Note: the PDK is modified. The flow below ran on ASAP7 with modified .lib files, in which the cells' delays, pin capacitances and power were randomly rescaled. The results are therefore not those of the original ASAP7. The other PDK files (.lef, .gds, wire RC) are unchanged.

<file path="src/rtl/pipe_ctrl_pkg.sv">
// Shared definitions for the pipeline sequencing controller: FSM state
// encoding and architectural register constants.
package pipe_ctrl_pkg;

  typedef enum logic [2:0] {
    IDLE    = 3'd0,
    RUN     = 3'd1,
    MEMWAIT = 3'd2,
    FLUSH   = 3'd3,
    HALT    = 3'd4
  } state_t;

  localparam logic [4:0] REG_X0 = 5'd0;

  // FLUSH_CYCLES is limited to 1..7, so the flush counter never needs more bits.
  localparam int FLUSH_CNT_W = 3;

endpackage

</file>
<file path="src/rtl/pipe_ctrl_if.sv">
// Status/control bundle between the pipeline datapath and pipe_ctrl.
// master = controller side, slave = datapath side.
interface pipe_ctrl_if #(parameter int CNT_W = 16);

  logic             start;
  logic             ir_already;
  logic [4:0]       id_rs1;
  logic [4:0]       id_rs2;
  logic             id_rs1en;
  logic             id_rs2en;
  logic             ex_load;
  logic [4:0]       ex_rd;
  logic             branch_taken;
  logic             mem_busy;
  logic             sys_halt;
  logic             run_en;
  logic             flush;
  logic             ex_bubble;
  logic             pc_hold;
  logic             halted;
  logic [CNT_W-1:0] stall_cnt;

  modport master (
    input  start, ir_already, id_rs1, id_rs2, id_rs1en, id_rs2en,
           ex_load, ex_rd, branch_taken, mem_busy, sys_halt,
    output run_en, flush, ex_bubble, pc_hold, halted, stall_cnt
  );

  modport slave (
    output start, ir_already, id_rs1, id_rs2, id_rs1en, id_rs2en,
           ex_load, ex_rd, branch_taken, mem_busy, sys_halt,
    input  run_en, flush, ex_bubble, pc_hold, halted, stall_cnt
  );

endinterface

</file>
<file path="src/rtl/pipe_ctrl_hazard_detect.sv">
// Combinational load-use comparator: flags when the decode instruction reads
// the destination of a LOAD currently in EX (x0 never creates a hazard).
module pipe_ctrl_hazard_detect
  import pipe_ctrl_pkg::*;
(
  input  logic       ex_load,
  input  logic [4:0] ex_rd,
  input  logic [4:0] id_rs1,
  input  logic [4:0] id_rs2,
  input  logic       id_rs1en,
  input  logic       id_rs2en,
  output logic       hazard
);

  logic [1:0][4:0] src_idx;
  logic [1:0]      src_en;
  logic [1:0]      src_hit;

  assign src_idx = {id_rs2, id_rs1};
  assign src_en  = {id_rs2en, id_rs1en};

  for (genvar gi = 0; gi < 2; gi++) begin : g_src
    assign src_hit[gi] = src_en[gi] && (src_idx[gi] == ex_rd);
  end

  assign hazard = ex_load && (ex_rd != REG_X0) && (|src_hit);

endmodule

</file>
<file path="src/rtl/pipe_ctrl.sv">
// Pipeline sequencing controller: decode advance/flush, EX bubble, PC hold,
// halt tracking and a saturating stall-cycle counter.
module pipe_ctrl
  import pipe_ctrl_pkg::*;
#(
  parameter int FLUSH_CYCLES = 2,
  parameter int CNT_W        = 16
) (
  input  logic       clk,
  input  logic       reset,
  pipe_ctrl_if.master bus
);

  localparam logic [FLUSH_CNT_W-1:0] FLUSH_RELOAD = FLUSH_CNT_W'(FLUSH_CYCLES - 1);
  localparam logic                   MULTI_FLUSH  = (FLUSH_CYCLES > 1);

  state_t                 state_q, state_d;
  logic [FLUSH_CNT_W-1:0] fcnt_q, fcnt_d;
  logic [CNT_W-1:0]       stall_cnt_q, stall_cnt_d;

  logic hazard;
  logic stall_cyc;
  logic run_en, flush, ex_bubble, pc_hold, halted;

  pipe_ctrl_hazard_detect u_hazard_detect (
    .ex_load  (bus.ex_load),
    .ex_rd    (bus.ex_rd),
    .id_rs1   (bus.id_rs1),
    .id_rs2   (bus.id_rs2),
    .id_rs1en (bus.id_rs1en),
    .id_rs2en (bus.id_rs2en),
    .hazard   (hazard)
  );

  always_comb begin
    state_d   = state_q;
    fcnt_d    = fcnt_q;
    run_en    = 1'b0;
    flush     = 1'b0;
    ex_bubble = 1'b0;
    pc_hold   = 1'b1;
    halted    = 1'b0;
    stall_cyc = 1'b0;

    case (state_q)
      IDLE: begin
        if (bus.start) state_d = RUN;
      end

      HALT: begin
        halted    = 1'b1;
        ex_bubble = 1'b1;
        if (bus.start) state_d = RUN;
      end

      FLUSH: begin
        run_en    = 1'b1;
        flush     = 1'b1;
        ex_bubble = 1'b1;
        pc_hold   = 1'b0;
        stall_cyc = 1'b1;
        if (bus.branch_taken) begin
          fcnt_d = FLUSH_RELOAD;
        end else if (fcnt_q <= FLUSH_CNT_W'(1)) begin
          fcnt_d  = '0;
          state_d = RUN;
        end else begin
          fcnt_d = fcnt_q - FLUSH_CNT_W'(1);
        end
      end

      // The cycle mem_busy drops in MEMWAIT is handled exactly like a RUN cycle.
      RUN, MEMWAIT: begin
        if (state_q == MEMWAIT && bus.mem_busy) begin
          stall_cyc = 1'b1;
        end else if (bus.branch_taken) begin
          run_en    = 1'b1;
          flush     = 1'b1;
          ex_bubble = 1'b1;
          pc_hold   = 1'b0;
          stall_cyc = 1'b1;
          if (MULTI_FLUSH) begin
            state_d = FLUSH;
            fcnt_d  = FLUSH_RELOAD;
          end else begin
            state_d = RUN;
          end
        end else if (bus.sys_halt) begin
          ex_bubble = 1'b1;
          state_d   = HALT;
        end else if (bus.mem_busy) begin
          stall_cyc = 1'b1;
          state_d   = MEMWAIT;
        end else if (hazard) begin
          ex_bubble = 1'b1;
          stall_cyc = 1'b1;
          state_d   = RUN;
        end else begin
          run_en  = bus.ir_already;
          pc_hold = ~bus.ir_already;
          state_d = RUN;
        end
      end

      default: begin
        state_d = IDLE;
        fcnt_d  = '0;
      end
    endcase

    stall_cnt_d = stall_cnt_q;
    if (stall_cyc && (stall_cnt_q != '1)) stall_cnt_d = stall_cnt_q + CNT_W'(1);
  end

  always_ff @(posedge clk or negedge reset) begin
    if (!reset) begin
      state_q     <= IDLE;
      fcnt_q      <= '0;
      stall_cnt_q <= '0;
    end else begin
      state_q     <= state_d;
      fcnt_q      <= fcnt_d;
      stall_cnt_q <= stall_cnt_d;
    end
  end

  assign bus.run_en    = run_en;
  assign bus.flush     = flush;
  assign bus.ex_bubble = ex_bubble;
  assign bus.pc_hold   = pc_hold;
  assign bus.halted    = halted;
  assign bus.stall_cnt = stall_cnt_q;

endmodule

</file>
<file path="src/flat_wrapper.sv">
// flat-port wrapper written by rule: the top's interface ports become plain ports
module pipe_ctrl_flat import pipe_ctrl_pkg::*;
#(
  parameter int FLUSH_CYCLES = 2,
  parameter int CNT_W        = 16
)
  (clk, reset, bus_start, bus_ir_already, bus_id_rs1, bus_id_rs2, bus_id_rs1en, bus_id_rs2en, bus_ex_load, bus_ex_rd, bus_branch_taken, bus_mem_busy, bus_sys_halt, bus_run_en, bus_flush, bus_ex_bubble, bus_pc_hold, bus_halted, bus_stall_cnt);
  pipe_ctrl_if #(.CNT_W(CNT_W)) bus_i ();
  input  logic clk;
  input  logic reset;
  input wire logic [$bits(bus_i.start)-1:0] bus_start;
  input wire logic [$bits(bus_i.ir_already)-1:0] bus_ir_already;
  input wire logic [$bits(bus_i.id_rs1)-1:0] bus_id_rs1;
  input wire logic [$bits(bus_i.id_rs2)-1:0] bus_id_rs2;
  input wire logic [$bits(bus_i.id_rs1en)-1:0] bus_id_rs1en;
  input wire logic [$bits(bus_i.id_rs2en)-1:0] bus_id_rs2en;
  input wire logic [$bits(bus_i.ex_load)-1:0] bus_ex_load;
  input wire logic [$bits(bus_i.ex_rd)-1:0] bus_ex_rd;
  input wire logic [$bits(bus_i.branch_taken)-1:0] bus_branch_taken;
  input wire logic [$bits(bus_i.mem_busy)-1:0] bus_mem_busy;
  input wire logic [$bits(bus_i.sys_halt)-1:0] bus_sys_halt;
  output wire logic [$bits(bus_i.run_en)-1:0] bus_run_en;
  output wire logic [$bits(bus_i.flush)-1:0] bus_flush;
  output wire logic [$bits(bus_i.ex_bubble)-1:0] bus_ex_bubble;
  output wire logic [$bits(bus_i.pc_hold)-1:0] bus_pc_hold;
  output wire logic [$bits(bus_i.halted)-1:0] bus_halted;
  output wire logic [$bits(bus_i.stall_cnt)-1:0] bus_stall_cnt;
  assign bus_i.start = bus_start;
  assign bus_i.ir_already = bus_ir_already;
  assign bus_i.id_rs1 = bus_id_rs1;
  assign bus_i.id_rs2 = bus_id_rs2;
  assign bus_i.id_rs1en = bus_id_rs1en;
  assign bus_i.id_rs2en = bus_id_rs2en;
  assign bus_i.ex_load = bus_ex_load;
  assign bus_i.ex_rd = bus_ex_rd;
  assign bus_i.branch_taken = bus_branch_taken;
  assign bus_i.mem_busy = bus_mem_busy;
  assign bus_i.sys_halt = bus_sys_halt;
  assign bus_run_en = bus_i.run_en;
  assign bus_flush = bus_i.flush;
  assign bus_ex_bubble = bus_i.ex_bubble;
  assign bus_pc_hold = bus_i.pc_hold;
  assign bus_halted = bus_i.halted;
  assign bus_stall_cnt = bus_i.stall_cnt;
  pipe_ctrl #(.FLUSH_CYCLES(FLUSH_CYCLES), .CNT_W(CNT_W)) u_core (.clk(clk), .reset(reset), .bus(bus_i));
endmodule
</file>
<file path="config.mk">
export PLATFORM = asap7
export DESIGN_NAME = pipe_ctrl_flat
export DESIGN_NICKNAME = d
export VERILOG_FILES = /design/src/rtl/pipe_ctrl_pkg.sv /design/src/rtl/pipe_ctrl_if.sv /design/src/rtl/pipe_ctrl_hazard_detect.sv /design/src/rtl/pipe_ctrl.sv /design/src/flat_wrapper.sv
export SDC_FILE = /design/constraint.sdc
export NUM_CORES = 1
export LEC_CHECK = 0
export ABC_AREA = 1
export BC_NLDM_LIB_FILES = /design/modified/asap7sc7p5t_AO_RVT_FF_nldm_211120.lib /design/modified/asap7sc7p5t_INVBUF_RVT_FF_nldm_220122.lib /design/modified/asap7sc7p5t_OA_RVT_FF_nldm_211120.lib /design/modified/asap7sc7p5t_SIMPLE_RVT_FF_nldm_211120.lib /design/modified/asap7sc7p5t_SEQ_RVT_FF_nldm_220123.lib
export BUFFER_PORTS_ARGS = -buffer_cell BUFx2_ASAP7_75t_R
export CORE_MARGIN = 1
export CORE_UTILIZATION = 40
export CORNER = BC
export DETAILED_ROUTE_END_ITERATION = 10
export PLACE_DENSITY = 0.73
export RECOVER_POWER = 50
export SLEW_MARGIN = 15
export SYNTH_ARGS = -nofsm -noshare
export SYNTH_HDL_FRONTEND = slang
export SYNTH_SLANG_ARGS = --single-unit
</file>
<file path="constraint.sdc">
# times in ps, capacitances in fF
create_clock -name clk -period 160 [get_ports clk]
set_input_delay 32 -clock clk [delete_from_list [all_inputs] [get_ports clk]]
set_output_delay 32 -clock clk [all_outputs]
set_load 3 [all_outputs]
</file>
<file path="asap7_excerpts/config.mk">
# From asap7/config.mk (excerpt)
# A value set with ?= is a default, which the design's own settings replace.
export DONT_USE_CELLS          = *x1p*_ASAP7* *xp*_ASAP7*
export DONT_USE_CELLS          += SDF* ICG*
export MIN_ROUTING_LAYER       ?= M2
export MIN_CLK_ROUTING_LAYER   ?= M4
export MAX_ROUTING_LAYER       ?= M7
</file>
<file path="asap7_excerpts/tech.lef">
# From asap7/lef/asap7_tech_1x_201209.lef (excerpt)
LAYER M2
  TYPE ROUTING ;
  DIRECTION HORIZONTAL ;
  WIDTH 0.018 ;
  PITCH 0.045 0.036 ;
END M2
LAYER M3
  TYPE ROUTING ;
  DIRECTION VERTICAL ;
  PITCH 0.036 ;
  WIDTH 0.018 ;
END M3
LAYER M4
  TYPE ROUTING ;
  DIRECTION HORIZONTAL ;
  PITCH 0.048 ;
  WIDTH 0.024 ;
END M4
LAYER M5
  TYPE ROUTING ;
  DIRECTION VERTICAL ;
  PITCH 0.048 ;
  WIDTH 0.024 ;
END M5
LAYER M6
  TYPE ROUTING ;
  DIRECTION HORIZONTAL ;
  PITCH 0.064 ;
  WIDTH 0.032 ;
END M6
LAYER M7
  TYPE ROUTING ;
  DIRECTION VERTICAL ;
  PITCH 0.064 ;
  WIDTH 0.032 ;
  TYPE ROUTING ;
  DIRECTION VERTICAL ;
END M7
# From asap7/lef/asap7sc7p5t_28_R_1x_220121a.lef (excerpt)
SITE asap7sc7p5t
  CLASS CORE ;
  SIZE 0.054 BY 0.270 ;
END asap7sc7p5t
</file>
<file path="asap7_excerpts/setRC.tcl">
# From asap7/setRC.tcl (excerpt)
# Resistance in kohm and capacitance in fF, per um of wire. Final timing uses extracted values instead.
set_layer_rc -layer M2 -resistance 4.62311E-02 -capacitance 1.84542E-01
set_layer_rc -layer M3 -resistance 3.63251E-02 -capacitance 1.53955E-01
set_layer_rc -layer M4 -resistance 2.03083E-02 -capacitance 1.89434E-01
set_layer_rc -layer M5 -resistance 1.93005E-02 -capacitance 1.71593E-01
set_layer_rc -layer M6 -resistance 1.18619E-02 -capacitance 1.76146E-01
set_layer_rc -layer M7 -resistance 1.25311E-02 -capacitance 1.47030E-01
set_wire_rc -signal -resistance 3.23151E-02 -capacitance 1.73323E-01
set_wire_rc -clock -resistance 5.13971E-02 -capacitance 1.44549E-01
</file>
<file path="asap7_excerpts/modified/cells.lib">
/* modified .lib: these are not the original PDK's values */
/* An excerpt, not the whole library; the values are the modified ones that the flow read. Cells:
   for some kinds of gate, the type with the most instances after synthesis (run 1). It also covers
   part of the worst setup path after synthesis (run 1). Some of that path's arcs have their delay
   table, with only the index points near the path's slews and loads. The other tables are samples,
   cut to their first index points. Units and nominal conditions, the same in each file, are given
   once. Other cells, attributes and tables are omitted. */
/* /design/modified/asap7sc7p5t_AO_RVT_FF_nldm_211120.lib (modified) */
library (asap7sc7p5t_AO_RVT_FF_nldm_211120) {
  delay_model : table_lookup;
  capacitive_load_unit (1,ff);
  leakage_power_unit : "1pW";
  time_unit : "1ps";
  voltage_unit : "1V";
  nom_voltage : 0.77;
  lu_table_template (delay_template_7x7_x1) {
    variable_1 : input_net_transition;
    variable_2 : total_output_net_capacitance;
  }
  cell (AO21x1_ASAP7_75t_R) {
    area : 0.08748;
    leakage_power () {
      value : 76.274;
    }
    pin (Y) {
      direction : output;
      function : "(A1 * A2) + (B)";
      timing () {
        related_pin : "A1";
        timing_sense : positive_unate;
        timing_type : combinational;
        cell_rise (delay_template_7x7_x1) {
          index_1 ("10, 20, 40");
          index_2 ("2.88, 5.76, 11.52");
          values ( \
            "23.2243, 32.359, 50.3678", \
            "25.0515, 34.2333, 52.2604", \
            "27.537, 36.8141, 54.9319" \
          );
        }
      }
    }
    pin (A1) {
      direction : input;
      capacitance : 0.638608;
      rise_capacitance : 0.638608;
      fall_capacitance : 0.629945;
    }
    pin (A2) {
      direction : input;
      capacitance : 0.653198;
      rise_capacitance : 0.653198;
      fall_capacitance : 0.653021;
    }
    pin (B) {
      direction : input;
      capacitance : 0.653497;
      rise_capacitance : 0.645623;
      fall_capacitance : 0.653497;
    }
  }
}
/* /design/modified/asap7sc7p5t_INVBUF_RVT_FF_nldm_220122.lib (modified) */
library (asap7sc7p5t_INVBUF_RVT_FF_nldm_211120) {
  lu_table_template (delay_template_7x7_x1) {
    variable_1 : input_net_transition;
    variable_2 : total_output_net_capacitance;
  }
  cell (BUFx12f_ASAP7_75t_R) {
    area : 0.26244;
    leakage_power () {
      value : 725.385;
    }
    pin (Y) {
      direction : output;
      function : "A";
      timing () {
        related_pin : "A";
        timing_sense : positive_unate;
        timing_type : combinational;
        cell_rise (delay_template_7x7_x1) {
          index_1 ("5, 10");
          index_2 ("5.76, 11.52, 23.04");
          values ( \
            "10.2395, 11.8571, 14.6541", \
            "11.5624, 13.1765, 15.971" \
          );
        }
      }
    }
    pin (A) {
      direction : input;
      capacitance : 2.65379;
      rise_capacitance : 2.65379;
      fall_capacitance : 2.64885;
    }
  }
  cell (INVx1_ASAP7_75t_R) {
    area : 0.04374;
    leakage_power () {
      value : 28.0499;
    }
    pin (Y) {
      direction : output;
      function : "!A";
      timing () {
        related_pin : "A";
        timing_sense : negative_unate;
        timing_type : combinational;
        cell_fall (delay_template_7x7_x1) {
          index_1 ("10, 20, 40");
          index_2 ("0.72, 1.44, 2.88, 5.76");
          values ( \
            "4.1373, 5.5557, 7.95879, 12.5822", \
            "5.20898, 7.11214, 10.0512, 14.8744", \
            "6.54571, 9.11169, 13.086, 19.0749" \
          );
        }
      }
    }
    pin (A) {
      direction : input;
      capacitance : 0.540136;
      rise_capacitance : 0.540106;
      fall_capacitance : 0.540136;
    }
  }
}
/* /design/modified/asap7sc7p5t_OA_RVT_FF_nldm_211120.lib (modified) */
library (asap7sc7p5t_OA_RVT_FF_nldm_211120) {
  lu_table_template (delay_template_7x7_x1) {
    variable_1 : input_net_transition;
    variable_2 : total_output_net_capacitance;
  }
  power_lut_template (power_template_7x7_x1) {
    variable_1 : input_transition_time;
    variable_2 : total_output_net_capacitance;
  }
  cell (OAI21x1_ASAP7_75t_R) {
    area : 0.11664;
    leakage_power () {
      value : 158.424;
    }
    pin (Y) {
      direction : output;
      function : "(!A1 * !A2) + (!B)";
      timing () {
        related_pin : "A1";
        timing_sense : negative_unate;
        timing_type : combinational;
        cell_rise (delay_template_7x7_x1) {
          index_1 ("5, 10");
          index_2 ("0.72, 1.44, 2.88");
          values ( \
            "5.48935, 6.86883, 9.53784", \
            "6.57325, 7.93109, 10.6083" \
          );
        }
      }
      internal_power () {
        related_pin : "B";
        when : "(!A1 * A2)";
        rise_power (power_template_7x7_x1) {
          index_1 ("5, 10, 20");
          index_2 ("0.72, 1.44");
          values ( \
            "0.59628, 0.60781", \
            "0.582467, 0.589424", \
            "0.582632, 0.587912" \
          );
        }
      }
    }
    pin (A1) {
      direction : input;
      capacitance : 1.0905;
      rise_capacitance : 1.0905;
      fall_capacitance : 1.07793;
    }
    pin (A2) {
      direction : input;
      capacitance : 0.94945;
      rise_capacitance : 0.948297;
      fall_capacitance : 0.94945;
    }
    pin (B) {
      direction : input;
      capacitance : 1.21342;
      rise_capacitance : 1.21288;
      fall_capacitance : 1.21342;
    }
  }
}
/* /design/modified/asap7sc7p5t_SIMPLE_RVT_FF_nldm_211120.lib (modified) */
library (asap7sc7p5t_SIMPLE_RVT_FF_nldm_250407) {
  lu_table_template (delay_template_7x7) {
    variable_1 : input_net_transition;
    variable_2 : total_output_net_capacitance;
  }
  power_lut_template (power_template_7x7) {
    variable_1 : input_transition_time;
    variable_2 : total_output_net_capacitance;
  }
  cell (AND4x1_ASAP7_75t_R) {
    area : 0.10206;
    cell_leakage_power : 97.9669;
    leakage_power () {
      value : 97.9669;
    }
    pin (Y) {
      direction : output;
      function : "(A * B * C * D)";
      timing () {
        related_pin : "A";
        timing_sense : positive_unate;
        timing_type : combinational;
        cell_rise (delay_template_7x7) {
          index_1 ("5, 10");
          index_2 ("0.72, 1.44");
          values ( \
            "17.7019, 20.3852", \
            "18.7785, 21.4606" \
          );
        }
      }
    }
    pin (A) {
      direction : input;
      capacitance : 0.473465;
      rise_capacitance : 0.472599;
      fall_capacitance : 0.473465;
    }
    pin (B) {
      direction : input;
      capacitance : 0.441978;
      rise_capacitance : 0.441978;
      fall_capacitance : 0.434388;
    }
    pin (C) {
      direction : input;
      capacitance : 0.44072;
      rise_capacitance : 0.44072;
      fall_capacitance : 0.432455;
    }
    pin (D) {
      direction : input;
      capacitance : 0.45364;
      rise_capacitance : 0.45364;
      fall_capacitance : 0.444851;
    }
  }
  cell (NAND2x1_ASAP7_75t_R) {
    area : 0.08748;
    cell_leakage_power : 70.8321;
    leakage_power () {
      value : 70.8321;
    }
    pin (Y) {
      direction : output;
      function : "(!A) + (!B)";
      timing () {
        related_pin : "B";
        timing_sense : negative_unate;
        timing_type : combinational;
        cell_fall (delay_template_7x7) {
          index_1 ("20, 40");
          index_2 ("0.72, 1.44, 2.88");
          values ( \
            "5.04273, 6.67231, 9.26195", \
            "6.03928, 8.22619, 11.6516" \
          );
        }
      }
      internal_power () {
        related_pin : "B";
        rise_power (power_template_7x7) {
          index_1 ("5, 10, 20");
          index_2 ("0.72, 1.44");
          values ( \
            "0.372948, 0.407753", \
            "0.340151, 0.370348", \
            "0.328556, 0.346621" \
          );
        }
      }
    }
    pin (A) {
      direction : input;
      capacitance : 0.766076;
      rise_capacitance : 0.766076;
      fall_capacitance : 0.74217;
    }
    pin (B) {
      direction : input;
      capacitance : 0.76719;
      rise_capacitance : 0.766047;
      fall_capacitance : 0.76719;
    }
  }
  cell (NOR2x1_ASAP7_75t_R) {
    area : 0.08748;
    cell_leakage_power : 42.2031;
    leakage_power () {
      value : 42.2031;
    }
    pin (Y) {
      direction : output;
      function : "(!A * !B)";
      timing () {
        related_pin : "B";
        timing_sense : negative_unate;
        timing_type : combinational;
        cell_rise (delay_template_7x7) {
          index_1 ("5, 10, 20");
          index_2 ("0.72, 1.44, 2.88, 5.76");
          values ( \
            "5.25628, 6.98313, 10.3137, 16.8509", \
            "6.46866, 8.29849, 11.6562, 18.2178", \
            "8.0245, 10.4742, 14.4042, 20.9984" \
          );
        }
      }
    }
    pin (A) {
      direction : input;
      capacitance : 0.947813;
      rise_capacitance : 0.915893;
      fall_capacitance : 0.947813;
    }
    pin (B) {
      direction : input;
      capacitance : 0.960645;
      rise_capacitance : 0.960645;
      fall_capacitance : 0.95894;
    }
  }
  cell (OR3x4_ASAP7_75t_R) {
    area : 0.13122;
    cell_leakage_power : 157.611;
    leakage_power () {
      value : 157.611;
    }
    pin (Y) {
      direction : output;
      function : "(A) + (B) + (C)";
      timing () {
        related_pin : "A";
        timing_sense : positive_unate;
        timing_type : combinational;
        cell_rise (delay_template_7x7) {
          index_1 ("5, 10");
          index_2 ("2.88, 5.76");
          values ( \
            "15.2176, 17.7309", \
            "16.8256, 19.3367" \
          );
        }
      }
    }
    pin (A) {
      direction : input;
      capacitance : 0.490835;
      rise_capacitance : 0.490835;
      fall_capacitance : 0.490151;
    }
    pin (B) {
      direction : input;
      capacitance : 0.459983;
      rise_capacitance : 0.450999;
      fall_capacitance : 0.459983;
    }
    pin (C) {
      direction : input;
      capacitance : 0.481706;
      rise_capacitance : 0.472249;
      fall_capacitance : 0.481706;
    }
  }
  cell (TIEHIx1_ASAP7_75t_R) {
    area : 0.04374;
    cell_leakage_power : 1.17619;
    leakage_power () {
      value : 1.17619;
    }
    pin (H) {
      direction : output;
      function : "1";
    }
  }
  cell (XOR2x2_ASAP7_75t_R) {
    area : 0.16038;
    cell_leakage_power : 138.794;
    leakage_power () {
      value : 138.794;
    }
    pin (Y) {
      direction : output;
      function : "(A * !B) + (!A * B)";
      timing () {
        related_pin : "A";
        timing_sense : non_unate;
        timing_type : combinational;
        cell_rise (delay_template_7x7) {
          index_1 ("5, 10");
          index_2 ("1.44, 2.88");
          values ( \
            "21.8279, 24.2709", \
            "23.2145, 25.6613" \
          );
        }
      }
    }
    pin (A) {
      direction : input;
      capacitance : 0.85641;
      rise_capacitance : 0.790098;
      fall_capacitance : 0.85641;
    }
    pin (B) {
      direction : input;
      capacitance : 0.930296;
      rise_capacitance : 0.930296;
      fall_capacitance : 0.924672;
    }
  }
}
/* /design/modified/asap7sc7p5t_SEQ_RVT_FF_nldm_220123.lib (modified) */
library (asap7sc7p5t_SEQ_RVT_FF_nldm_220123) {
  lu_table_template (delay_template_7x7) {
    variable_1 : input_net_transition;
    variable_2 : total_output_net_capacitance;
  }
  power_lut_template (passive_power_template_7x1) {
    variable_1 : input_transition_time;
  }
  cell (DFFASRHQNx1_ASAP7_75t_R) {
    area : 0.37908;
    leakage_power () {
      value : 171.604;
    }
    pin (QN) {
      direction : output;
      function : "IQN";
      timing () {
        related_pin : "CLK";
        timing_sense : non_unate;
        timing_type : rising_edge;
        cell_fall (delay_template_7x7) {
          index_1 ("5, 10");
          index_2 ("1.44, 2.88, 5.76");
          values ( \
            "31.5437, 36.4701, 43.9841", \
            "32.7428, 37.6697, 45.1814" \
          );
        }
      }
    }
    pin (CLK) {
      direction : input;
      capacitance : 0.337112;
      rise_capacitance : 0.337112;
      fall_capacitance : 0.336982;
      internal_power () {
        when : "(!D * !RESETN * !SETN * !QN)";
        rise_power (passive_power_template_7x1) {
          index_1 ("5, 10");
          values ( \
            "0.377985, 0.372516" \
          );
        }
      }
    }
    pin (D) {
      direction : input;
      capacitance : 0.417697;
      rise_capacitance : 0.417697;
      fall_capacitance : 0.415742;
    }
    pin (RESETN) {
      direction : input;
      capacitance : 0.537949;
      rise_capacitance : 0.537949;
      fall_capacitance : 0.536203;
    }
    pin (SETN) {
      direction : input;
      capacitance : 0.780188;
      rise_capacitance : 0.778614;
      fall_capacitance : 0.780188;
    }
    ff (IQN,IQNN) {
      clear : "!SETN";
      clocked_on : "CLK";
      next_state : "!D";
      preset : "!RESETN";
    }
  }
}
</file>
(results with the modified .lib)
-- Cells and area after synthesis (run 1), for the excerpt's cell types
- instances and area (library cell ; count ; area of all instances (sq um)):
    NAND2x1 ; 68 ; 5.949
    INVx1 ; 48 ; 2.100
    DFFASRHQNx1 ; 22 ; 8.340
    OAI21x1 ; 19 ; 2.216
    NOR2x1 ; 18 ; 1.575
    XOR2x2 ; 8 ; 1.283
    AO21x1 ; 8 ; 0.700
    BUFx12f ; 1 ; 0.262
    OR3x4 ; 1 ; 0.131
    AND4x1 ; 1 ; 0.102
    TIEHIx1 ; 1 ; 0.044
    other types (16) ; 57 ; 8.427
    total ; 252 ; 31.128

-- Worst setup path after synthesis (run 1), arc by arc
Ideal clock, no wire load.
- kind: reg2out
- launch clock arrival: 0.0 ps
- arcs (library cell ; timing arc ; transitions ; slew at the input (ps) ; fanout ; load (fF) ; arc delay (ps)):
    DFFASRHQNx1 ; CLK -> QN ; rise -> fall ; 0.0 ; 4 ; 3.20 ; 36.1
    NAND2x1 ; A -> Y ; fall -> rise ; 22.1 ; 5 ; 3.83 ; 14.7
    NAND2x1 ; B -> Y ; rise -> fall ; 20.1 ; 3 ; 1.99 ; 7.7
    NOR2x1 ; B -> Y ; fall -> rise ; 10.0 ; 3 ; 1.95 ; 9.5
    INVx1 ; A -> Y ; rise -> fall ; 14.2 ; 1 ; 0.95 ; 5.1
    NOR2x1 ; A -> Y ; fall -> rise ; 5.9 ; 3 ; 2.27 ; 9.8
    AO21x1 ; A1 -> Y ; rise -> rise ; 14.9 ; 2 ; 3.54 ; 26.2
    INVx1 ; A -> Y ; rise -> fall ; 28.4 ; 1 ; 0.77 ; 5.9
    NAND2x1 ; B -> Y ; fall -> rise ; 7.2 ; 2 ; 3.54 ; 9.9
    INVx1 ; A -> Y ; rise -> fall ; 17.5 ; 1 ; 3.00 ; 9.7
- arrival: 134.7 ps
- required time: 128.0 ps
- setup slack: -6.7 ps

(results with the modified .lib)
==> impl_metrics.env, run 1 <==
export IMPL_outcome="finished with violations"
export IMPL_violations="negative setup slack"
export IMPL_worst_slack_ps=-29.96
export IMPL_m3_usage_pct=12.46
export IMPL_n_antenna_cell=0
export IMPL_multi_input_area_um2=20.95
export IMPL_grt_use_total_pct=5.983
export IMPL_dieArea_um2=117.1
export IMPL_crit_arrival_ps=158
export IMPL_finClkSkew_ps=2.455
export IMPL_wl_m2_um=194
export IMPL_totalPowerFinal_uw=1652
export IMPL_layout_drive_gt1_share_pct=39.26
export IMPL_maxSlewHeadroom_pct=84.35
export IMPL_path_clk_slew_ps=20
export IMPL_final_common_cell="NAND2x1"
export IMPL_crit_fanout=4
export IMPL_pin_count=46
export IMPL_grt_max_degree=23
export IMPL_routedWlPerCell_um=1.339
export IMPL_place_congestion=0.5041
export IMPL_hp_class="input pin to async pin"
export IMPL_finalSetupViolCount=6
export IMPL_numCtsBuffers=3
export IMPL_yosysTopAreaCell="DFFASRHQNx1"
export IMPL_synth_cell_types=27
export IMPL_initial_core_util_pct=41.18
export IMPL_drv_cap=0
export IMPL_grt_overflow_total=0
export IMPL_grt_pass1_vias=2188
export IMPL_numPortBuffers=45
export IMPL_fin_crit_ps=190.0
export IMPL_clock_latency_ps=29
export IMPL_start_kind="register"
export IMPL_max_vdd_ir_drop_mv=9.902
export IMPL_fp_coreArea_um2=75.58
export IMPL_final_nets=375
export IMPL_num_vias=2219
export IMPL_nFillCells=435
export IMPL_use_m4_pct=2.317
export IMPL_viasPerCell=5.373
export IMPL_syn_avg_cell_area_um2=0.1235
export IMPL_use_m2_pct=12.18
export IMPL_fmax_mhz=5264
export IMPL_drc=0
export IMPL_fp_dieW_um=10.82
export IMPL_dp_hpwl_um=435.4
export IMPL_rsz0062_at_grt="yes"
export IMPL_fin_crit_sh_pct=118.7
export IMPL_synth_cells=252
export IMPL_cts_tree="done"
export IMPL_h_tree_depth=1
export IMPL_maxSlewViolCount=0
export IMPL_tns_ps=-110.3
export IMPL_place_ws_ps=0.6699
export IMPL_required_ps=128
export IMPL_hold_viol_final=0
export IMPL_clkSinkCount=22
export IMPL_grt_pass1_wl_um=906
export IMPL_r2r_slack_ps=-0.4
export IMPL_p_per_area_nw_per_um2=40050
export IMPL_worstSetupPathType="register to output port"
export IMPL_seq_area_um2=8.340
export IMPL_root_buffer="BUFx2"
export IMPL_power_leakage_uw=0.02686
export IMPL_drt_pass1_iter_count=3
export IMPL_synth_warnings=1
export IMPL_postRouteWirelength_um=553
export IMPL_drt_initial_drc_count=26
export IMPL_synth_top_cell_area_share_pct=26.79
export IMPL_ant_nets=0
export IMPL_synthToLayoutAreaGrowth_pct=32.51
export IMPL_wl_m3_um=287
export IMPL_worst_hold_slack_ps=8.884
export IMPL_synth_seq_cells=22
export IMPL_rows=32
export IMPL_layout_common_cells="55 x NAND2x1, 45 x INVx1, 45 x BUFx2"
export IMPL_end_kind="output port"
export IMPL_ys_seq_area_share_pct=26.79
export IMPL_max_slew_worst_pin_slew_ps=50.07
export IMPL_grt_busiest_layer="M3"
export IMPL_synth_area_leaders="DFFASRHQNx1 27%, NAND2x1 19%, NAND3x1 11%"
export IMPL_routed_wl_m4_um=45
export IMPL_die_h_um=10.82
export IMPL_fin_util_pct=54.57
export IMPL_syn_cell_area_um2=31.13
export IMPL_cts_buffer_depth=2
[worst paths after layout]
| check | startpoint | endpoint | cells after the start |
|---|---|---|---|
| max in group asynchronous | reset | u_core.bus.stall_cnt[1]$_DFFE_PN0P_ | 1 |
| min in group clk | bus_start | u_core.state_q[0]$_DFFE_PN0P_ | 5 |
| worst max register to register | u_core.state_q[0]$_DFFE_PN0P_ | u_core.bus.stall_cnt[11]$_DFFE_PN0P_ | 12 |
| worst max-delay path | u_core.state_q[0]$_DFFE_PN0P_ | bus_pc_hold | 9 |
| worst min-delay path | reset | u_core.bus.stall_cnt[12]$_DFFE_PN0P_ | 1 |
| worst min register to register | u_core.bus.stall_cnt[15]$_DFFE_PN0P_ | u_core.bus.stall_cnt[15]$_DFFE_PN0P_ | 1 |
[through the flow]
| step | instance area (um^2) | instances |
|---|---|---|
| after floorplan | 32.19 | 273 |
| after global placement | 38.58 | 397 |
| after detailed placement | 38.58 | 397 |
| after CTS | 39.18 | 403 |
| after global routing | 41.25 | 413 |
| final | 41.25 | 413 |
[layout make-up]
cell class                 instances  area share [%]
sequential                        22           20.22
clock buffer                       4          0.7423
tap                               64           4.525
inverter                          53           5.974
multi-input combinational        174           50.80
tie                               22           2.333
timing repair buffer              74           15.41
[worst max-delay path, stage by stage (launching register included)]
cell and delay, ps:
DFFASRHQNx1 42, NOR2x1 16, BUFx3 15, NAND2x2 6, INVx2 4, AO21x2 22
INVx2 5, NAND2x2 4, INVx2 4, BUFx6f 10
[registers in the layout, indices dropped and copies added (netlist names)]
| register | flops |
|---|---|
| u_core.bus.stall_cnt | 16 |
| u_core.fcnt_q | 3 |
| u_core.state_q | 3 |
[cell families (layout without fill, tap and decap cells)]
group	count (synthesis)	count (layout)	synth area share [%]
buffers and inverters	56	131	9.180
xor gates and xnor gates	9	9	4.637
other	1	22	0.1405
and+or+nand+nor	133	134	48.38
DFF	22	22	26.79
AOI/OAI and AO/OA	31	31	10.87
[Yosys cell counts (all sizes together)]
cell	instances
NAND2	82
INV	53
NAND3	25
DFFASRHQN	22
NOR2	20
OAI21	19
AO21	8
XOR2	8
BUF	3
OA21	2
OR3	2
AND2	1
AND4	1
NOR3	1
OA211	1
OAI22	1
OR4	1
TIEHI	1
XNOR2	1
[routing by layer]
layer  vias up  part of all wire [%]
M7           -                     0
M6           0                     0
M5           0                   4.7
M4          26                   8.1
M3          92                    52
M2        1170                    35
M1         931                     -
[power by group]
group	switching (uW)	total, uW	leakage (uW)	internal, uW
registers	47.8	289	0.00210	241
logic	499	1250	0.0245	747
clock network	52.9	117	0.000272	63.7
total	600	1650	0.0269	1050
[timing repair]
item                                   CTS  global route
cloned                                   0             2
setup endpoints to repair                4            22
hold buffers                             0             0
pin swaps                                3            17
setup buffers                            2             8
endpoints found under the hold margin    0             0
resized for setup                        6            22
Note: power is estimated with default switching activity, not from simulation.
==> run 2, diff against run 1 <==
- clock period: 160 -> 240 ps (I/O delays scaled with it)
(results with the modified .lib)
==> run 2 against run 1 <==
Effect of this change: the run now ends clean; global-route usage down 0.64 points; power down 50%; final cell count down 7.3%; cell area down 10%; first-iteration DRC count up 15%; clock skew up 0.78 ps; register-to-register slack better by 57 ps; worst setup slack better by 51 ps.
==> impl_metrics.env, run 2 (same netlist as run 1, synthesis figures left out) <==
export IMPL_num_vias=2037
export IMPL_viasPerCell=5.319
export IMPL_die_h_um=10.82
export IMPL_pin_count=46
export IMPL_numPortBuffers=45
export IMPL_cts_resized=0
export IMPL_max_vdd_ir_drop_mv=6.225
export IMPL_tns_ps=0
export IMPL_end_kind="output port"
export IMPL_grt_pass1_vias=2079
export IMPL_postCtsSetupBuffers=0
export IMPL_outcome="complete, no violations"
export IMPL_ant_nets=0
export IMPL_finalSetupViolCount=0
export IMPL_dieArea_um2=117.1
export IMPL_n_antenna_cell=0
export IMPL_path_clk_slew_ps=22
export IMPL_routedWlPerCell_um=1.243
export IMPL_place_ws_ps=44.93
export IMPL_grt_max_degree=23
export IMPL_grt_use_total_pct=5.347
export IMPL_hold_buffers=0
export IMPL_synthToLayoutAreaGrowth_pct=18.88
export IMPL_fin_util_pct=48.96
export IMPL_fin_crit_ps=219.0
export IMPL_dp_hpwl_um=395.5
export IMPL_drt_pass1_iter_count=2
export IMPL_drt_initial_drc_count=30
export IMPL_largest_register_ffs=16
export IMPL_p_per_area_nw_per_um2=22120
export IMPL_cts_buffer_depth=2
export IMPL_final_nets=345
export IMPL_place_congestion=0.5174
export IMPL_clock_latency_ps=30
export IMPL_rows=32
export IMPL_numCtsBuffers=3
export IMPL_hold_viol_final=0
export IMPL_finClkSkew_ps=3.240
export IMPL_rsz0062_at_grt="no"
export IMPL_hp_class="input pin to async pin"
export IMPL_max_slew_worst_pin_slew_ps=50.84
export IMPL_postRouteWirelength_um=476
export IMPL_worstSetupPathType="register to output port"
export IMPL_nFillCells=414
export IMPL_power_leakage_uw=0.02075
export IMPL_root_buffer="BUFx2"
export IMPL_grt_overflow_total=0
export IMPL_fmax_mhz=4566
export IMPL_fin_crit_sh_pct=91.26
export IMPL_crit_fanout=5
export IMPL_layout_common_cells="68 x NAND2x1, 51 x INVx1, 48 x BUFx2"
export IMPL_fp_dieW_um=10.82
export IMPL_maxSlewHeadroom_pct=84.11
export IMPL_final_common_cell="NAND2x1"
export IMPL_h_tree_depth=1
export IMPL_cts_tree="done"
export IMPL_grt_pass1_wl_um=815
export IMPL_drv_cap=0
export IMPL_layout_drive_gt1_share_pct=26.33
export IMPL_maxSlewViolCount=0
export IMPL_start_kind="register"
export IMPL_required_ps=192
export IMPL_drc=0
export IMPL_fp_coreArea_um2=75.58
export IMPL_initial_core_util_pct=41.18
export IMPL_worst_slack_ps=20.98
export IMPL_clkSinkCount=22
export IMPL_crit_arrival_ps=171
==> run 2: power breakdown <==
part           switching (uW)  total (uW)  internal, uW  leakage, uW
clock                    36.0        89.8          53.7     0.000363
combinational             263         533           269       0.0183
sequential               34.9         196           161      0.00210
==> run 2: path summary, 6_finish.rpt <==
kind	startpoint	endpoint	slack, ps	depth (start not counted)
max	u_core.state_q[1]$_DFFE_PN0P_	bus_pc_hold	21	10
min	reset	u_core.bus.stall_cnt[9]$_DFFE_PN0P_	22	1
max reg2reg	u_core.bus.stall_cnt[0]$_DFFE_PN0P_	u_core.bus.stall_cnt[14]$_DFFE_PN0P_	57	10
min reg2reg	u_core.bus.stall_cnt[15]$_DFFE_PN0P_	u_core.bus.stall_cnt[15]$_DFFE_PN0P_	30	1
max in group asynchronous	reset	u_core.bus.stall_cnt[15]$_DFFE_PN0P_	203	1
min in group clk	u_core.bus.stall_cnt[15]$_DFFE_PN0P_	u_core.bus.stall_cnt[15]$_DFFE_PN0P_	30	1
==> run 2: critical path, cell delays in order, from the launching register on <==
cell and delay (ps):
DFFASRHQNx1 42, NAND2x1 12, NAND2x1 10, NOR2x1 11, INVx1 6, NOR2x1 10, AO21x1 23, INVx1 5
NAND2x1 4, INVx1 4, BUFx2 13
==> run 2: cell type report <==
class	count	area, um^2	area share, %
clock buffer	4	0.3645	0.9850
tie	22	0.9623	2.600
inverter	53	2.362	6.383
timing repair buffer	45	3.281	8.865
multi-input combinational	173	19.83	53.59
sequential	22	8.340	22.54
tap	64	1.866	5.043
==> run 2: metal layers <==
metal / part of all wire [%] / vias up / global-route usage, % / wire, um
M2: 39 / 1065 / 11.22 / 185
M3: 48 / 73 / 10.79 / 228
M1: - / 871 / - / -
M4: 7.8 / 28 / 1.854 / 37
M7: 0 / - / 0 / 0
M5: 5.3 / 0 / 2.185 / 25
M6: 0 / 0 / 0 / 0
==> run 2: per-stage QoR <==
stage	instance area [um^2]	total power (uW)	std cells	hold slack, ps
finish	37.00	818.4	383	22.04
CTS	37.11	829.2	383	25.17
floorplan	32.05	668.4	273	28.43
global route	37.00	847.6	383	25.33
global placement	36.74	737.3	379	29.66
detailed placement	36.74	741.4	379	30.00
==> run 3, diff against run 2 <==
- CELL_PAD_IN_SITES_DETAIL_PLACEMENT: default -> 2
- CELL_PAD_IN_SITES_GLOBAL_PLACEMENT: default -> 2
- CORE_UTILIZATION: 40 -> 39
- PLACE_DENSITY: 0.73 -> 0.95
(results with the modified .lib)
==> run 3 against run 2 <==
Effect of this change: core utilization shrank 0.67 points; cell area is 0.16% lower; sequential power hardly changed; count of clock-buffer cells in the layout unchanged; first-iteration DRC count fell by 23%; non-clock buffer count is the same; critical path depth did not move; critical endpoint unchanged.
==> impl_metrics.env, run 3 (same netlist as run 1, synthesis figures left out) <==
export IMPL_numPortBuffers=45
export IMPL_start_kind="register"
export IMPL_grt_pass1_wl_um=1092
export IMPL_routed_wl_m4_um=33
export IMPL_grt_pass1_vias=2299
export IMPL_numCtsBuffers=3
export IMPL_r2r_cells=10
export IMPL_cts_tree="done"
export IMPL_grt_use_total_pct=6.928
export IMPL_clock_latency_ps=29
export IMPL_cts_buffer_depth=2
export IMPL_routedWlPerCell_um=1.687
export IMPL_layout_common_cells="68 x NAND2x1, 51 x INVx1, 48 x BUFx2"
export IMPL_intPower_uw=472.7
export IMPL_dieArea_um2=119.5
export IMPL_drt_pass1_iter_count=3
export IMPL_synthToLayoutAreaGrowth_pct=18.69
export IMPL_hold_viol_final=0
export IMPL_fin_crit_ps=222.4
export IMPL_rsz0062_at_grt="no"
export IMPL_max_slew_worst_pin_slew_ps=50.60
export IMPL_multi_input_area_um2=19.83
export IMPL_required_ps=192
export IMPL_tns_ps=0
export IMPL_nFillCells=567
export IMPL_root_buffer="BUFx2"
export IMPL_maxSlewViolCount=0
export IMPL_h_tree_depth=1
export IMPL_maxSlewHeadroom_pct=84.19
export IMPL_dp_hpwl_um=549.1
export IMPL_end_kind="output port"
export IMPL_hold_buffers=0
export IMPL_fin_crit_sh_pct=92.65
export IMPL_rows=32
export IMPL_pwr_share_comb_pct=66.3
export IMPL_r2r_slack_ps=55
export IMPL_worstSetupPathType="register to output port"
export IMPL_clkSinkCount=22
export IMPL_p_switching_uw=340.8
export IMPL_max_vdd_ir_drop_mv=4.674
export IMPL_fmax_mhz=4497
export IMPL_pwr_share_clk_pct=9.5
export IMPL_die_h_um=10.93
export IMPL_grt_max_degree=23
export IMPL_place_congestion=0.5083
export IMPL_r2r_end="u_core.bus.stall_cnt[14]$_DFFE_PN0P_"
export IMPL_p_per_area_nw_per_um2=22020
export IMPL_regToRegStartpoint="u_core.bus.stall_cnt[0]$_DFFE_PN0P_"
export IMPL_crit_arrival_ps=174
export IMPL_wl_m2_um=232
export IMPL_postRouteWirelength_um=646
export IMPL_path_clk_slew_ps=20
export IMPL_finalSetupViolCount=0
export IMPL_postCtsSetupBuffers=0
export IMPL_finClkSkew_ps=2.139
export IMPL_viasPerCell=5.595
export IMPL_seq_area_um2=8.340
export IMPL_fp_coreArea_um2=76.52
export IMPL_wl_m3_um=360
export IMPL_cts_resized=0
export IMPL_num_vias=2143
export IMPL_hp_class="input pin to async pin"
export IMPL_largest_register_ffs=16
export IMPL_final_common_cell="NAND2x1"
export IMPL_initial_core_util_pct=40.68
export IMPL_seq_power_share_pct=24.2
export IMPL_layout_drive_gt1_share_pct=26.33
export IMPL_power_leakage_uw=0.02066
export IMPL_switching_share_pct=41.89
export IMPL_drv_cap=0
export IMPL_drc=0
export IMPL_crit_fanout=5
export IMPL_fp_dieW_um=10.93
export IMPL_outcome="complete, no violations"
export IMPL_ant_nets=0
export IMPL_final_nets=345
export IMPL_worst_hold_slack_ps=24.93
export IMPL_n_antenna_cell=0
export IMPL_drt_initial_drc_count=23
export IMPL_pin_count=46
export IMPL_grt_overflow_total=0
run 3: cell count changes in the layout (fill, tap and decap cells not counted):
cell	previous run	this run
BUFx3	0	1
BUFx6f	1	0
run 3: layout make-up:
| class | count | share of cell area, % |
|---|---|---|
| Inverter | 53 | 6.393 |
| Multi-Input combinational cell | 173 | 53.67 |
| Sequential cell | 22 | 22.57 |
| Tie cell | 22 | 2.605 |
| Clock buffer | 4 | 0.8287 |
| Tap cell | 64 | 5.051 |
| Timing Repair Buffer | 45 | 8.879 |
run 3: metal layers:
| metal | vias to the layer above | share of wire [%] | global-route usage, % |
|---|---|---|---|
| M1 | 872 | - | - |
| M7 | - | 0 | 0 |
| M2 | 1172 | 36 | 13.80 |
| M3 | 76 | 56 | 15.95 |
| M5 | 0 | 3.1 | 1.553 |
| M4 | 23 | 5.1 | 1.894 |
| M6 | 0 | 0 | 0 |
run 3: worst max-delay path, stage by stage (launching register included):
cell	delay [ps]
DFFASRHQNx1	43
NAND2x1	17
NAND2x1	8
NOR2x1	11
INVx1	6
NOR2x1	11
AO21x1	20
INVx1	5
NAND2x1	5
INVx1	4
BUFx2	14
run 3: worst max path at each step:
stage | startpoint | end | slack [ps] | depth (start not counted)
2_1_floorplan | u_core.state_q[0]$_DFFE_PN0P_ | bus_pc_hold | 57 | 9
3_3_place_gp | bus_ex_rd[0] | bus_ex_bubble | 47 | 11
3_5_place_dp | bus_mem_busy | bus_pc_hold | 44 | 8
4_1_cts | u_core.state_q[0]$_DFFE_PN0P_ | bus_pc_hold | 16 | 10
5_1_grt | u_core.state_q[0]$_DFFE_PN0P_ | bus_pc_hold | 7 | 10
6_report | u_core.state_q[0]$_DFFE_PN0P_ | bus_pc_hold | 18 | 10
run 3: metrics by stage:
stage	utilization, %	total power [uW]	area (um^2)	setup WS (ps)	instances
floorplan	-	668.4	32.05	57.30	273
global placement	48.02	739.6	36.74	47.27	379
detailed placement	48.02	750.4	36.74	43.75	379
CTS	48.42	826.1	37.05	15.91	383
global route	48.29	847.1	36.95	7.245	383
finish	48.29	813.5	36.95	17.64	383
run 3: power by group through the flow:
| stage | logic (uW) | registers, uW | clock network (uW) |
|---|---|---|---|
| detailed placement | 547 | 203 | 0 |
| CTS | 549 | 200 | 77.1 |
| floorplan | 471 | 198 | 0 |
| finish | 539 | 197 | 77.2 |
| global placement | 537 | 203 | 0 |
| global route | 566 | 200 | 81.4 |
